`config.mk`:
```
export PLATFORM = asap7
export DESIGN_NAME = ram_fifo_ctrl
export DESIGN_NICKNAME = d
export VERILOG_FILES = /design/src/rtl/ram_pkg.sv /design/src/rtl/fifo_ptr.sv /design/src/rtl/ram_fifo_ctrl.sv
export SDC_FILE = /design/constraint.sdc
export NUM_CORES = 1
export LEC_CHECK = 0
export ABC_AREA = 1
export BUFFER_PORTS_ARGS = -buffer_cell BUFx2_ASAP7_75t_R
export CORE_AREA = 1 1 11.9 12.1
export CORNER = BC
export DETAILED_ROUTE_END_ITERATION = 8
export DIE_AREA = 0 0 12.9 13.1
export HOLD_SLACK_MARGIN = 3.0
export PLACE_DENSITY = 0.64
export SYNTH_ARGS = -nofsm -noshare
export SYNTH_HDL_FRONTEND = slang
export SYNTH_SLANG_ARGS = --single-unit
```
`constraint.sdc`:
```
# times in ps, capacitances in fF
create_clock -name CLK -period 335 [get_ports CLK]
set_clock_uncertainty 10 [all_clocks]
set_input_delay 100.5 -clock CLK [delete_from_list [all_inputs] [get_ports CLK]]
set_output_delay 100.5 -clock CLK [all_outputs]
set_load 2 [all_outputs]
```
`src/rtl/ram_pkg.sv`:
```
// Shared sizing for the 16x32 single-port DFF RAM and the FIFO controller in front of it.
package ram_pkg;
  localparam int ADDR_LEN_DEF = 4;
  localparam int DATA_LEN_DEF = 32;
  localparam int DEPTH        = 2 ** ADDR_LEN_DEF;
  localparam int COUNT_W      = ADDR_LEN_DEF + 1;
  localparam int AFULL_DEF    = 12;
endpackage

```
`src/rtl/fifo_ptr.sv`:
```
// Wrapping address pointer: advances by one when inc_i is high, wraps naturally at 2**W.
module fifo_ptr
  import ram_pkg::*;
#(
  parameter int W = ADDR_LEN_DEF
) (
  input  logic         clk_i,
  input  logic         rst_n_i,
  input  logic         inc_i,
  output logic [W-1:0] ptr_o
);

  logic [W-1:0] ptr_q;
  logic [W-1:0] ptr_d;

  always_comb begin
    ptr_d = ptr_q;
    if (inc_i) ptr_d = ptr_q + 1'b1;
  end

  always_ff @(posedge clk_i) begin
    if (!rst_n_i) ptr_q <= '0;
    else          ptr_q <= ptr_d;
  end

  assign ptr_o = ptr_q;

endmodule

```
`src/rtl/ram_fifo_ctrl.sv`:
```
// FIFO controller driving a single-port DFF RAM; reads win arbitration, read data
// returns one cycle after acceptance and is held stable between reads.
module ram_fifo_ctrl
  import ram_pkg::*;
#(
  parameter int ADDRESS_LENGTH = ADDR_LEN_DEF,
  parameter int DATA_LENGTH    = DATA_LEN_DEF,
  parameter int AFULL_LEVEL    = AFULL_DEF
) (
  input  logic                      CLK,
  input  logic                      RSTn,
  input  logic                      WR_VALID,
  output logic                      WR_READY,
  input  logic [DATA_LENGTH-1:0]    WR_DATA,
  input  logic                      RD_REQ,
  output logic                      RD_VALID,
  output logic [DATA_LENGTH-1:0]    RD_DATA,
  output logic                      EMPTY,
  output logic                      FULL,
  output logic                      ALMOST_FULL,
  output logic [ADDRESS_LENGTH:0]   COUNT,
  output logic                      RAM_EN,
  output logic                      RAM_WE,
  output logic                      RAM_RE,
  output logic [ADDRESS_LENGTH-1:0] RAM_A,
  output logic [DATA_LENGTH-1:0]    RAM_DI,
  input  logic [DATA_LENGTH-1:0]    RAM_DO
);

  localparam logic [ADDRESS_LENGTH:0] DEPTH_C = (ADDRESS_LENGTH+1)'(2 ** ADDRESS_LENGTH);
  localparam logic [ADDRESS_LENGTH:0] AFULL_C = (ADDRESS_LENGTH+1)'(AFULL_LEVEL);

  logic                      rd_acc;
  logic                      wr_acc;
  logic [ADDRESS_LENGTH-1:0] wr_ptr;
  logic [ADDRESS_LENGTH-1:0] rd_ptr;
  logic [ADDRESS_LENGTH:0]   count_q;
  logic [ADDRESS_LENGTH:0]   count_d;
  logic                      rd_valid_q;
  logic [DATA_LENGTH-1:0]    hold_q;
  logic [DATA_LENGTH-1:0]    hold_d;

  // Flags come only from the registered count.
  assign EMPTY       = (count_q == '0);
  assign FULL        = (count_q == DEPTH_C);
  assign ALMOST_FULL = (count_q >= AFULL_C);
  assign COUNT       = count_q;

  // Accesses are suppressed while reset is asserted so the RAM sees no stray writes.
  assign rd_acc   = RSTn && RD_REQ && !EMPTY;
  assign WR_READY = RSTn && !FULL && !rd_acc;
  assign wr_acc   = WR_VALID && WR_READY;

  assign RAM_EN = rd_acc | wr_acc;
  assign RAM_RE = rd_acc;
  assign RAM_WE = wr_acc;
  assign RAM_A  = rd_acc ? rd_ptr : wr_ptr;
  assign RAM_DI = WR_DATA;

  fifo_ptr #(.W(ADDRESS_LENGTH)) u_wr_ptr (
    .clk_i   (CLK),
    .rst_n_i (RSTn),
    .inc_i   (wr_acc),
    .ptr_o   (wr_ptr)
  );

  fifo_ptr #(.W(ADDRESS_LENGTH)) u_rd_ptr (
    .clk_i   (CLK),
    .rst_n_i (RSTn),
    .inc_i   (rd_acc),
    .ptr_o   (rd_ptr)
  );

  always_comb begin
    count_d = count_q;
    if (wr_acc)      count_d = count_q + 1'b1;
    else if (rd_acc) count_d = count_q - 1'b1;
  end

  // RAM_DO is zero on idle cycles, so only pass it through on the return cycle.
  assign RD_VALID = rd_valid_q && RSTn;
  assign RD_DATA  = RD_VALID ? RAM_DO : hold_q;

  always_comb begin
    hold_d = hold_q;
    if (RD_VALID) hold_d = RAM_DO;
  end

  always_ff @(posedge CLK) begin
    if (!RSTn) begin
      count_q    <= '0;
      rd_valid_q <= 1'b0;
      hold_q     <= '0;
    end else begin
      count_q    <= count_d;
      rd_valid_q <= rd_acc;
      hold_q     <= hold_d;
    end
  end

endmodule

```
==> results of run 1 <==
## worst paths after layout
path | startpoint | to | slack (ps) | cells past startpoint
min | COUNT[1] | COUNT[1] | 32 | 1
min reg2reg | COUNT[1] | COUNT[1] | 32 | 1
max | RSTn | RAM_EN | 7 | 7
max reg2reg | COUNT[2] | COUNT[4] | 61 | 12
## final cells by class
type                            instances  area, um2  area share (%)
Clock buffer                            6     0.6269           1.506
Inverter                               18      1.006           2.417
Multi-Input combinational cell        168      16.43           39.47
Sequential cell                        46      13.41           32.22
Tap cell                               80      2.333           5.604
Timing Repair Buffer                  102      7.815           18.77
## stage by stage
step | util (%) | setup slack, ps | hold slack [ps]
3_3_place_gp | 34.85 | 5.623 | 31.90
2_1_floorplan | - | 15.26 | 30.58
5_1_grt | 35.51 | 1.609 | 33.52
3_5_place_dp | 34.85 | 3.879 | 32.07
4_1_cts | 35.39 | 3.927 | 32.30
6_report | 35.51 | 6.667 | 31.98
## cells in the mapped netlist, drive strengths merged (2+ instances only)
cell	number	area, um2
NAND2	7	0.7873
AND2	35	3.120
AOI21	8	0.9331
NOR2	52	4.782
OAI21	4	0.4666
XOR2	2	0.3208
BUF	46	3.630
AO21	40	3.499
FA	2	0.4082
AND3	7	0.6269
OA21	9	0.9185
DFFHQN	46	13.41
INV	18	1.006
## worst max-delay path, stage by stage
cell and delay, ps:
BUFx2_ASAP7_75t_R 17, AND2x4_ASAP7_75t_R 18, INVx2_ASAP7_75t_R 7, AOI21x1_ASAP7_75t_R 17, BUFx3_ASAP7_75t_R 22, AO21x1_ASAP7_75t_R 18, BUFx2_ASAP7_75t_R 17
## layer usage
metal  vias up  share of wire (%)  track usage (%)
M6           0                  0                0
M1         958                  -                -
M5           2                 10            2.807
M4         101                 15            3.246
M2        1144                 35            8.983
M7           -                  0                0
M3         129                 40            8.464
## timing repair
item / CTS / global route
resized for setup: 0 / 1
setup buffers: 0 / 1
endpoints found under the setup margin: 0 / 4
## state kept, by name, indices dropped and copies added, names as in the netlist
register,count
u_wr_ptr.ptr_o,4
rd_valid_q,1
hold_q,32
u_rd_ptr.ptr_o,4
COUNT,5
## cells by family (layout without fill, tap and decap cells)
logic type / count (synthesis) / in the layout / share of synthesized area [%]
DFF: 46 / 46 / 39.03
adders and majority gates: 2 / 2 / 1.188
buffers and inverters: 64 / 126 / 13.49
and+or+nand+nor: 103 / 103 / 28.43
AOI/OAI and AO/OA: 61 / 61 / 16.93
xor gates and xnor gates: 2 / 2 / 0.9334
## power groups by stage
stage	Combinational [W]	Clock (W)	Sequential [W]
final	0.000213	0.000105	0.000251
after floorplan	0.000169	0	0.000255
after detailed placement	0.000213	0	0.000259
after global routing	0.000224	0.000114	0.000252
after CTS	0.000214	0.000109	0.000251
after global placement	0.000213	0	0.000259
==> impl_summary.txt, run 1 <==
----------------------------------------------------
[Job]
  Max-capacitance violation count ... 0

[GRT]
  Wire length of the first global-routing pass ... 1.035 mm
  Total gr overflow ... 0
  Overall Global Routing Usage ... 4.712%
  Via count of the first global-routing pass ... 2329
  Pin count of the biggest net entering global routing ... 27

[Yosys]
  Sequential share of the synthesized area ... 39.03%
  Synthesized Nets ... 348
  Fraction of synthesis flops using an asynchronous set or reset pin ... 0%
  Synth warn ... 1
  Dominant register cell in the synthesized netlist ... DFFHQNx1_ASAP7_75t_R
  Synthesized area per cell ... 0.1236 um2
  Post-synthesis instance total ... 278
  Unique masters post-synth ... 27
  Area of the mapped netlist ... 34.37 um2
  Post-synthesis register bit count ... 46

[Route]
  Number of antenna-violating nets in the routed design ... 0
  Number of iterations in the first detailed-routing pass ... 2
  Drt total wl ... 652 um
  Vias ... 2334
  Drt wl/cell ... 1.552 um
  Starting DRT DRC Count ... 31
  DRC Markers ... 0
  M4 layer wire length in the routed design ... 96 um
  Per-cell via count in the routed design ... 5.557
  Wire length on M2 ... 228 um
  Detailed-routed wire length on M3 ... 262 um

[Floorplanning]
  Die area ... 169.0 um2
  Initial core utilization ... 29.32%
  # IOs ... 149
  Chip height ... 13.10 um
  Chip Width ... 12.90 um
  Placeable core region ... 117.2 um2
  Cell row count ... 40

[Outcome]
  Status ... completed

[CTS]
  Count of H-tree levels built during CTS ... 2
  Clock-pin transition on the worst setup and hold timing paths ... 19 ps
  Clock latency at the later pin of the worst-skew pair ... 42 ps
  Number of hold buffers added after CTS ... 0
  CTS sink cnt ... 46
  Maximum clock path buffer count ... 2
  Number of buffers added by the clock tree synthesis step ... 5
  Root Buffer Master ... BUFx4_ASAP7_75t_R
  TritonCTS clock tree ... done

[Finish]
  Highest-count cells in the layout ignoring fill and taps ... 84 x BUFx2_ASAP7_75t_R, 47 x NOR2x1_ASAP7_75t_R, 46 x DFFHQNx1_ASAP7_75t_R, 40 x AO21x1_ASAP7_75t_R, 33 x AND2x2_ASAP7_75t_R
  Final Cell Area ... 41.63 um2
  Post-layout nets ... 411
  ANT cells ... 0
  Fraction of final layout cells sized beyond drive strength 1 ... 49.71%
  Layout fillers ... 576
  Most frequent standard cell in the layout excluding fill and tap cells ... BUFx2_ASAP7_75t_R
  Layout area overhead ... 21.13%
  Final Instance Count excl. Fillers ... 420

[Power]
  Internal Dissipation ... 0.0003791 W
  Overall Power ... 0.0005694 W
  Share of power burned in combinational logic ... 37.4%
  Leakage power of the design ... 26.72 nW
  Share of total power in the clock network ... 18.5%
  Pwr dens ... 13680 nW/um2
  Largest voltage drop on the vdd net ... 3.493 mV
  Switching Share ... 33.41%
  Sw power ... 0.0001902 W
  Reg power frac ... 44.1%

[Setup path]
  Worst endpoint required time ... 225 ps
  Crit path DAT ... 218 ps
  Biggest fanout along the worst timing path ... 7
  Path type of the worst setup path ... input pin to primary output
  Capturing element type of the critical path ... primary output
  Crit start category ... input pin

[Worst hold path]
  Class of the worst hold path ... register to register

[Placement]
  Placed standard-cell area ... 40.85 um2
  Placed wire-length estimate ... 541 um
  Cell count after placement ... 413
  Global placer's final weighted congestion ... 0.5323
  Port Buffer Count ... 84

[STA]
  Rel. slew slack ... 79.43%
  Setup violation total in the final timing report ... 0
  Setup TNS after final layout ... 0 ps
  Tmin final ... 328.3 ps
  Fin crit share ... 98.01%
  Maximum operating frequency ... 3046 MHz
  RSZ-0062 raised after global routing ... false
  Slew Viols, Final ... 0
  Number of hold violations in the final report ... 0
  Slew at the pin closest to its max-slew limit ... 65.84 ps

----------------------------------------------------
No activity file was read; power rests on OpenSTA's default activity.
==> inputs of run 2 (changes only) <==
--- a/config.mk
+++ b/config.mk
@@ -5,12 +5,11 @@
 export SDC_FILE = /design/constraint.sdc
 export NUM_CORES = 1
 export LEC_CHECK = 0
-export ABC_AREA = 1
 export BUFFER_PORTS_ARGS = -buffer_cell BUFx2_ASAP7_75t_R
-export CORE_AREA = 1 1 11.9 12.1
+export CORE_AREA = 1 1 12.2 12.4
 export CORNER = BC
 export DETAILED_ROUTE_END_ITERATION = 8
-export DIE_AREA = 0 0 12.9 13.1
+export DIE_AREA = 0 0 13.2 13.4
 export HOLD_SLACK_MARGIN = 3.0
 export PLACE_DENSITY = 0.64
 export SYNTH_ARGS = -nofsm -noshare
==> run 2 against run 1 <==
Core utilization up 0.51 points. Non-clock buffer count increased by 3. Final cell count grew 6.4%. Sequential power grew 2%. Routed wire length is 13% higher. Largest cell class unchanged. Worst setup slack worse by 3.5 ps. Clock-buffer cell count did not move. Sequential share of layout area shrank 1.9 points. Register-to-register slack worse by 6 ps. Area after synthesis grew 7.0%. First-iteration DRC count up 16%. Synthesized cell count grew 9.0%.
==> impl_summary.txt, run 2 <==
----------------------------------------------------
[Finish]
  Layout fillers ... 605
  Final standard cell utilization of the core ... 36.02%
  Most frequent standard cell in the layout excluding fill and tap cells ... BUFx2_ASAP7_75t_R
  Number of flip-flops under the largest register name ... 32
  Post-layout nets ... 435
  Final Cell Area ... 44.35 um2
  Storage cell area ... 13.43 um2
  ANT cells ... 0
  Fraction of final layout cells sized beyond drive strength 1 ... 54.52%
  Area of the multi-input gates ... 18.88 um2
  Highest-count cells in the layout ignoring fill and taps ... 84 x BUFx2_ASAP7_75t_R, 45 x DFFHQNx1_ASAP7_75t_R, 37 x OA21x2_ASAP7_75t_R, 37 x AND3x1_ASAP7_75t_R, 33 x NOR2x1_ASAP7_75t_R
  Most flops, register ... hold_q
  Layout area overhead ... 20.67%

[Placement]
  Placed wire-length estimate ... 557.5 um
  Global placer's final weighted congestion ... 0.5161
  Placed standard-cell area ... 43.26 um2
  Port Buffer Count ... 84

[Route]
  Detailed-routed wire length on M3 ... 328 um
  Drt wl/cell ... 1.655 um
  DRC Markers ... 0
  Wire length on M2 ... 291 um
  Per-cell via count in the routed design ... 5.971
  Number of iterations in the first detailed-routing pass ... 2
  M4 layer wire length in the routed design ... 73 um
  Starting DRT DRC Count ... 36
  Vias ... 2669
  Number of antenna-violating nets in the routed design ... 0
  Drt total wl ... 740 um

[CTS]
  CTS sink cnt ... 46
  Count of H-tree levels built during CTS ... 2
  TritonCTS clock tree ... done
  Number of buffers added by the clock tree synthesis step ... 5
  Maximum clock path buffer count ... 2
  Clock-pin transition on the worst setup and hold timing paths ... 19 ps
  Clock latency at the later pin of the worst-skew pair ... 42 ps
  Root Buffer Master ... BUFx4_ASAP7_75t_R

[Outcome]
  Status ... completed

[Yosys]
  Post-synthesis register bit count ... 46
  Top cells by count, synth ... 48 x BUFx2_ASAP7_75t_R, 46 x DFFHQNx1_ASAP7_75t_R, 37 x AND3x1_ASAP7_75t_R, 37 x OA21x2_ASAP7_75t_R, 33 x NOR2x1_ASAP7_75t_R
  Cell types with the largest area share after synthesis ... DFFHQNx1_ASAP7_75t_R 36%, OA21x2_ASAP7_75t_R 10%, BUFx2_ASAP7_75t_R 9.5%
  Fraction of synthesis flops using an asynchronous set or reset pin ... 0%
  Sequential share of the synthesized area ... 36.49%
  Dominant register cell in the synthesized netlist ... DFFHQNx1_ASAP7_75t_R
  Library cell occupying the most area in the post-synthesis netlist ... DFFHQNx1_ASAP7_75t_R
  Yosys top cell area share ... 36.49%
  Synthesized Nets ... 373
  Synthesized area per cell ... 0.1213 um2
  Area of the mapped netlist ... 36.76 um2
  Unique masters post-synth ... 30
  Most common cell in the synthesized netlist ... BUFx2_ASAP7_75t_R
  Post-synthesis instance total ... 303
  Synth warn ... 1

[GRT]
  Via count of the first global-routing pass ... 2622
  Pin count of the biggest net entering global routing ... 40
  Wire length of the first global-routing pass ... 1.189 mm
  Overall Global Routing Usage ... 5.126%
  Total gr overflow ... 0

[Setup path]
  Critical Path Most Common Cell ... BUFx2_ASAP7_75t_R
  Max incr delay on CP ... 30 ps
  Worst setup path start ... RSTn
  Capturing element type of the critical path ... primary output
  Biggest fanout along the worst timing path ... 30
  Crit path buffers/inverters ... 3
  Crit path DAT ... 221 ps
  Cell chain of the critical path ... BUFx2 > BUFx3 > AND3x1 > OR2x2 > BUFx2
  Startpoint of the worst register-to-register path ... COUNT[3]
  Cell with the largest stage delay on the worst path ... BUFx3_ASAP7_75t_R
  Largest delay share family, worst path ... buffers and inverters
  Crit start category ... input pin
  Path type of the worst setup path ... input pin to primary output
  Worst endpoint required time ... 225 ps

[Job]
  Max-capacitance violation count ... 0

[Floorplanning]
  Placeable core region ... 123.1 um2
  # IOs ... 149
  Initial core utilization ... 29.85%
  Die area ... 176.9 um2
  Chip Width ... 13.20 um
  Cell row count ... 41
  Chip height ... 13.40 um

[Power]
  Pwr dens ... 14690 nW/um2
  Leakage power of the design ... 29.71 nW
  Largest voltage drop on the vdd net ... 3.608 mV

[STA]
  Rel. slew slack ... 79.51%
  Fin crit share ... 99.05%
  Tmin final ... 331.8 ps
  Maximum operating frequency ... 3014 MHz
  Slew at the pin closest to its max-slew limit ... 65.57 ps
  RSZ-0062 raised after global routing ... true
  Setup violation total in the final timing report ... 0
  Number of hold violations in the final report ... 0
  Slew Viols, Final ... 0

[Worst hold path]
  Class of the worst hold path ... register to register
  Beginning of the worst hold path ... rd_valid_q

----------------------------------------------------
## run 2: report_power, final
group,internal [W],switching [W],leakage [nW]
clock network,0.0000448,0.0000651,0.516
registers,0.000241,0.0000150,7.57
logic,0.000144,0.000142,21.6
## run 2: worst reg2reg max path, stage by stage, from the launching register on
cell and delay [ps]:
DFFHQNx2_ASAP7_75t_R 51, AND5x2_ASAP7_75t_R 33, OR2x6_ASAP7_75t_R 22, INVx6_ASAP7_75t_R 7, OR2x6_ASAP7_75t_R 21, FAx1_ASAP7_75t_R 28
FAx1_ASAP7_75t_R 33, NAND2x1_ASAP7_75t_R 22, AO21x1_ASAP7_75t_R 15, OA211x2_ASAP7_75t_R 18, OA21x2_ASAP7_75t_R 15
## run 2: area by class of cell
type                    instances  area share, %
multi-input cells             192          42.57
clock inverters                 1         0.1644
inverters                      15          1.709
repair buffers                105          18.47
flip-flops and latches         46          30.28
well taps                      82          5.391
clock buffers                   6          1.414
## run 2: metrics by stage
step | worst slack [ps] | cells | hold slack (ps) | TNS, ps | power (W)
floorplan | -18.92 | 303 | 34.04 | -18.92 | 0.0004780
global placement | 1.877 | 436 | 36.81 | 0 | 0.0005374
detailed placement | 1.804 | 436 | 36.60 | 0 | 0.0005386
CTS | 0.1162 | 444 | 37.02 | 0 | 0.0006479
global route | -1.125 | 447 | 37.62 | -1.125 | 0.0006773
finish | 3.190 | 447 | 36.83 | 0 | 0.0006513
## run 2: final timing paths
path	slack, ps	depth (start not counted)	endpoint
worst max-delay path	3	5	RD_DATA[18]
worst min register to register	37	1	hold_q[21]
worst max register to register	55	10	COUNT[3]
worst min-delay path	37	1	hold_q[21]
## run 2: cells by family after synthesis
group / after synthesis / synth area share (%)
AND/OR/NAND/NOR: 131 / 32.57
XOR/XNOR: 1 / 0.4363
flip-flops: 46 / 36.49
buffers and inverters: 65 / 12.57
AO/OA/AOI/OAI: 58 / 16.82
adder cells (fa/ha/maj): 2 / 1.111
## run 2: timing repair
action                                  4_1_cts  5_1_grt
endpoints found under the setup margin        3       16
pin swaps                                     1        0
setup buffers                                 1        3
resized for setup                             1        2
hold buffers                                  0        0
## run 2: layer usage
layer / part of all wire, % / track usage [%] / vias to the layer above
M7: 0 / 0 / -
M6: 0 / 0.1751 / 0
M5: 6.2 / 2.132 / 10
M4: 9.9 / 2.717 / 95
M3: 44 / 9.712 / 150
M2: 39 / 10.59 / 1323
M1: - / - / 1091
==> inputs of run 3 (changes only) <==
--- a/config.mk
+++ b/config.mk
@@ -11,7 +11,6 @@
 export DETAILED_ROUTE_END_ITERATION = 8
 export DIE_AREA = 0 0 13.2 13.4
 export HOLD_SLACK_MARGIN = 3.0
-export PLACE_DENSITY = 0.64
 export SYNTH_ARGS = -nofsm -noshare
 export SYNTH_HDL_FRONTEND = slang
 export SYNTH_SLANG_ARGS = --single-unit
==> run 3 against run 2 <==
Core utilization is 0.19 points higher. Power rose by 1.3%. Worst hold slack got worse by 0.57 ps. Die area did not move. Clock-buffer cell count up 1. Non-clock buffer count increased by 3. Worst setup slack improved by 3.0 ps.
==> impl_summary.txt, run 3 (synthesis gave the netlist of run 2 again) <==
----------------------------------------------------
[Setup path]
  Startpoint of the worst register-to-register path ... COUNT[4]
  Cell chain of the critical path ... BUFx2 > BUFx3 > AND3x1 > OR2x2 > BUFx2
  Critical Path Most Common Cell ... BUFx2_ASAP7_75t_R
  Crit path buffers/inverters ... 3
  Capturing element type of the critical path ... primary output
  Path type of the worst setup path ... input pin to primary output
  Crit path DAT ... 218 ps
  Worst endpoint required time ... 225 ps
  Cell with the largest stage delay on the worst path ... BUFx3_ASAP7_75t_R
  Crit start category ... input pin
  Largest delay share family, worst path ... buffers and inverters
  Biggest fanout along the worst timing path ... 29
  Max incr delay on CP ... 31 ps
  Worst setup path start ... RSTn

[Floorplanning]
  Initial core utilization ... 29.85%
  Placeable core region ... 123.1 um2
  Die area ... 176.9 um2
  Chip height ... 13.40 um
  Chip Width ... 13.20 um
  # IOs ... 149
  Cell row count ... 41

[Finish]
  Number of flip-flops under the largest register name ... 32
  Highest-count cells in the layout ignoring fill and taps ... 86 x BUFx2_ASAP7_75t_R, 45 x DFFHQNx1_ASAP7_75t_R, 37 x OA21x2_ASAP7_75t_R, 37 x AND3x1_ASAP7_75t_R, 33 x NOR2x1_ASAP7_75t_R
  Fraction of final layout cells sized beyond drive strength 1 ... 55.01%
  Most flops, register ... hold_q
  Layout area overhead ... 21.30%
  Storage cell area ... 13.43 um2
  ANT cells ... 0
  Most frequent standard cell in the layout excluding fill and tap cells ... BUFx2_ASAP7_75t_R
  Layout fillers ... 603
  Post-layout nets ... 438
  Area of the multi-input gates ... 18.88 um2

[Placement]
  Global placer's final weighted congestion ... 0.5283
  Placed wire-length estimate ... 546.1 um
  Placement Setup Slack ... 1.876 ps
  Port Buffer Count ... 84

[STA]
  Rel. slew slack ... 80.80%
  RSZ-0062 raised after global routing ... false
  Slew Viols, Final ... 0
  Slew at the pin closest to its max-slew limit ... 61.44 ps
  Fin crit share ... 98.15%
  Tmin final ... 328.8 ps
  Worst setup margin ... 6.206 ps
  Hold slack final ... 36.27 ps
  Setup violation total in the final timing report ... 0
  Number of hold violations in the final report ... 0
  Maximum operating frequency ... 3041 MHz

[CTS]
  Maximum clock path buffer count ... 2
  Count of H-tree levels built during CTS ... 2
  Clock latency at the later pin of the worst-skew pair ... 43 ps
  Clock-pin transition on the worst setup and hold timing paths ... 19 ps
  Root Buffer Master ... BUFx4_ASAP7_75t_R
  TritonCTS clock tree ... done
  Number of buffers added by the clock tree synthesis step ... 5
  CTS sink cnt ... 46

[GRT]
  Wire length of the first global-routing pass ... 1.181 mm
  Overall Global Routing Usage ... 5.103%
  Pin count of the biggest net entering global routing ... 47
  Total gr overflow ... 0
  Via count of the first global-routing pass ... 2700

[Power]
  Sw power ... 0.0002249 W
  Reg power frac ... 38.6%
  Internal Dissipation ... 0.0004351 W
  Share of power burned in combinational logic ... 44.4%
  Switching Share ... 34.07%
  Largest voltage drop on the vdd net ... 3.600 mV
  Pwr dens ... 14800 nW/um2
  Share of total power in the clock network ... 17.0%
  Overall Power ... 0.0006600 W
  Leakage power of the design ... 29.91 nW

[Route]
  Per-cell via count in the routed design ... 6.011
  Number of antenna-violating nets in the routed design ... 0
  Drt total wl ... 726 um
  Vias ... 2711
  Starting DRT DRC Count ... 53
  Drt wl/cell ... 1.610 um
  DRC Markers ... 0
  Number of iterations in the first detailed-routing pass ... 3

[Outcome]
  Status ... completed

[Worst hold path]
  Beginning of the worst hold path ... rd_valid_q
  Class of the worst hold path ... register to register

[Job]
  Max-capacitance violation count ... 0

----------------------------------------------------
[run 3: area by class of cell]
cell class	instances	share of cell area, %
clock buffer	7	1.472
sequential	46	30.12
multi-input combinational	192	42.35
tap	82	5.363
clock inverter	1	0.1635
timing repair buffer	108	18.84
inverter	15	1.700
[run 3: power groups by stage]
stage	registers, W	logic [W]	clock network [W]
2_1_floorplan	0.000267	0.000211	0
3_3_place_gp	0.000266	0.000272	0
3_5_place_dp	0.000266	0.000274	0
4_1_cts	0.000257	0.000279	0.000116
5_1_grt	0.000256	0.000307	0.000122
6_report	0.000255	0.000293	0.000112
[run 3: routing by layer]
| layer | vias to the layer above | GRT usage (%) | wire length (um) |
|---|---|---|---|
| M2 | 1377 | 10.71 | 300 |
| M4 | 76 | 2.516 | 60 |
| M1 | 1098 | - | - |
| M3 | 144 | 9.417 | 313 |
| M5 | 16 | 2.366 | 49 |
| M6 | 0 | 0.3151 | 1 |
| M7 | - | 0 | 0 |
[run 3: timing repair]
| item | 4_1_cts | 5_1_grt |
|---|---|---|
| setup buffers | 1 | 5 |
| hold buffers | 0 | 0 |
| endpoints found under the setup margin | 5 | 7 |
| gates resized for setup | 1 | 2 |
[run 3: worst paths after layout]
path | to | slack, ps | cells past startpoint
max reg2reg | COUNT[3] | 54 | 10
min | hold_q[21] | 36 | 1
max | RD_DATA[22] | 6 | 5
min reg2reg | hold_q[21] | 36 | 1
[run 3: worst register-to-register path, stage by stage (launching register included)]
cell	delay, ps
DFFHQNx1_ASAP7_75t_R	49
AND5x2_ASAP7_75t_R	35
OR2x6_ASAP7_75t_R	24
INVx6_ASAP7_75t_R	6
OR2x6_ASAP7_75t_R	19
FAx1_ASAP7_75t_R	29
FAx1_ASAP7_75t_R	34
NAND2x1_ASAP7_75t_R	23
AO21x1_ASAP7_75t_R	14
OA211x2_ASAP7_75t_R	18
OA21x2_ASAP7_75t_R	15
[run 3: metrics by stage]
| stage | area (um2) | cells | utilization, % | TNS [ps] |
|---|---|---|---|---|
| 2_1_floorplan | 37.24 | 303 | - | -18.92 |
| 5_1_grt | 44.59 | 451 | 36.21 | 0 |
| 4_1_cts | 44.12 | 446 | 35.83 | 0 |
| 3_3_place_gp | 43.29 | 437 | 35.15 | 0 |
| 6_report | 44.59 | 451 | 36.21 | 0 |
| 3_5_place_dp | 43.29 | 437 | 35.15 | 0 |
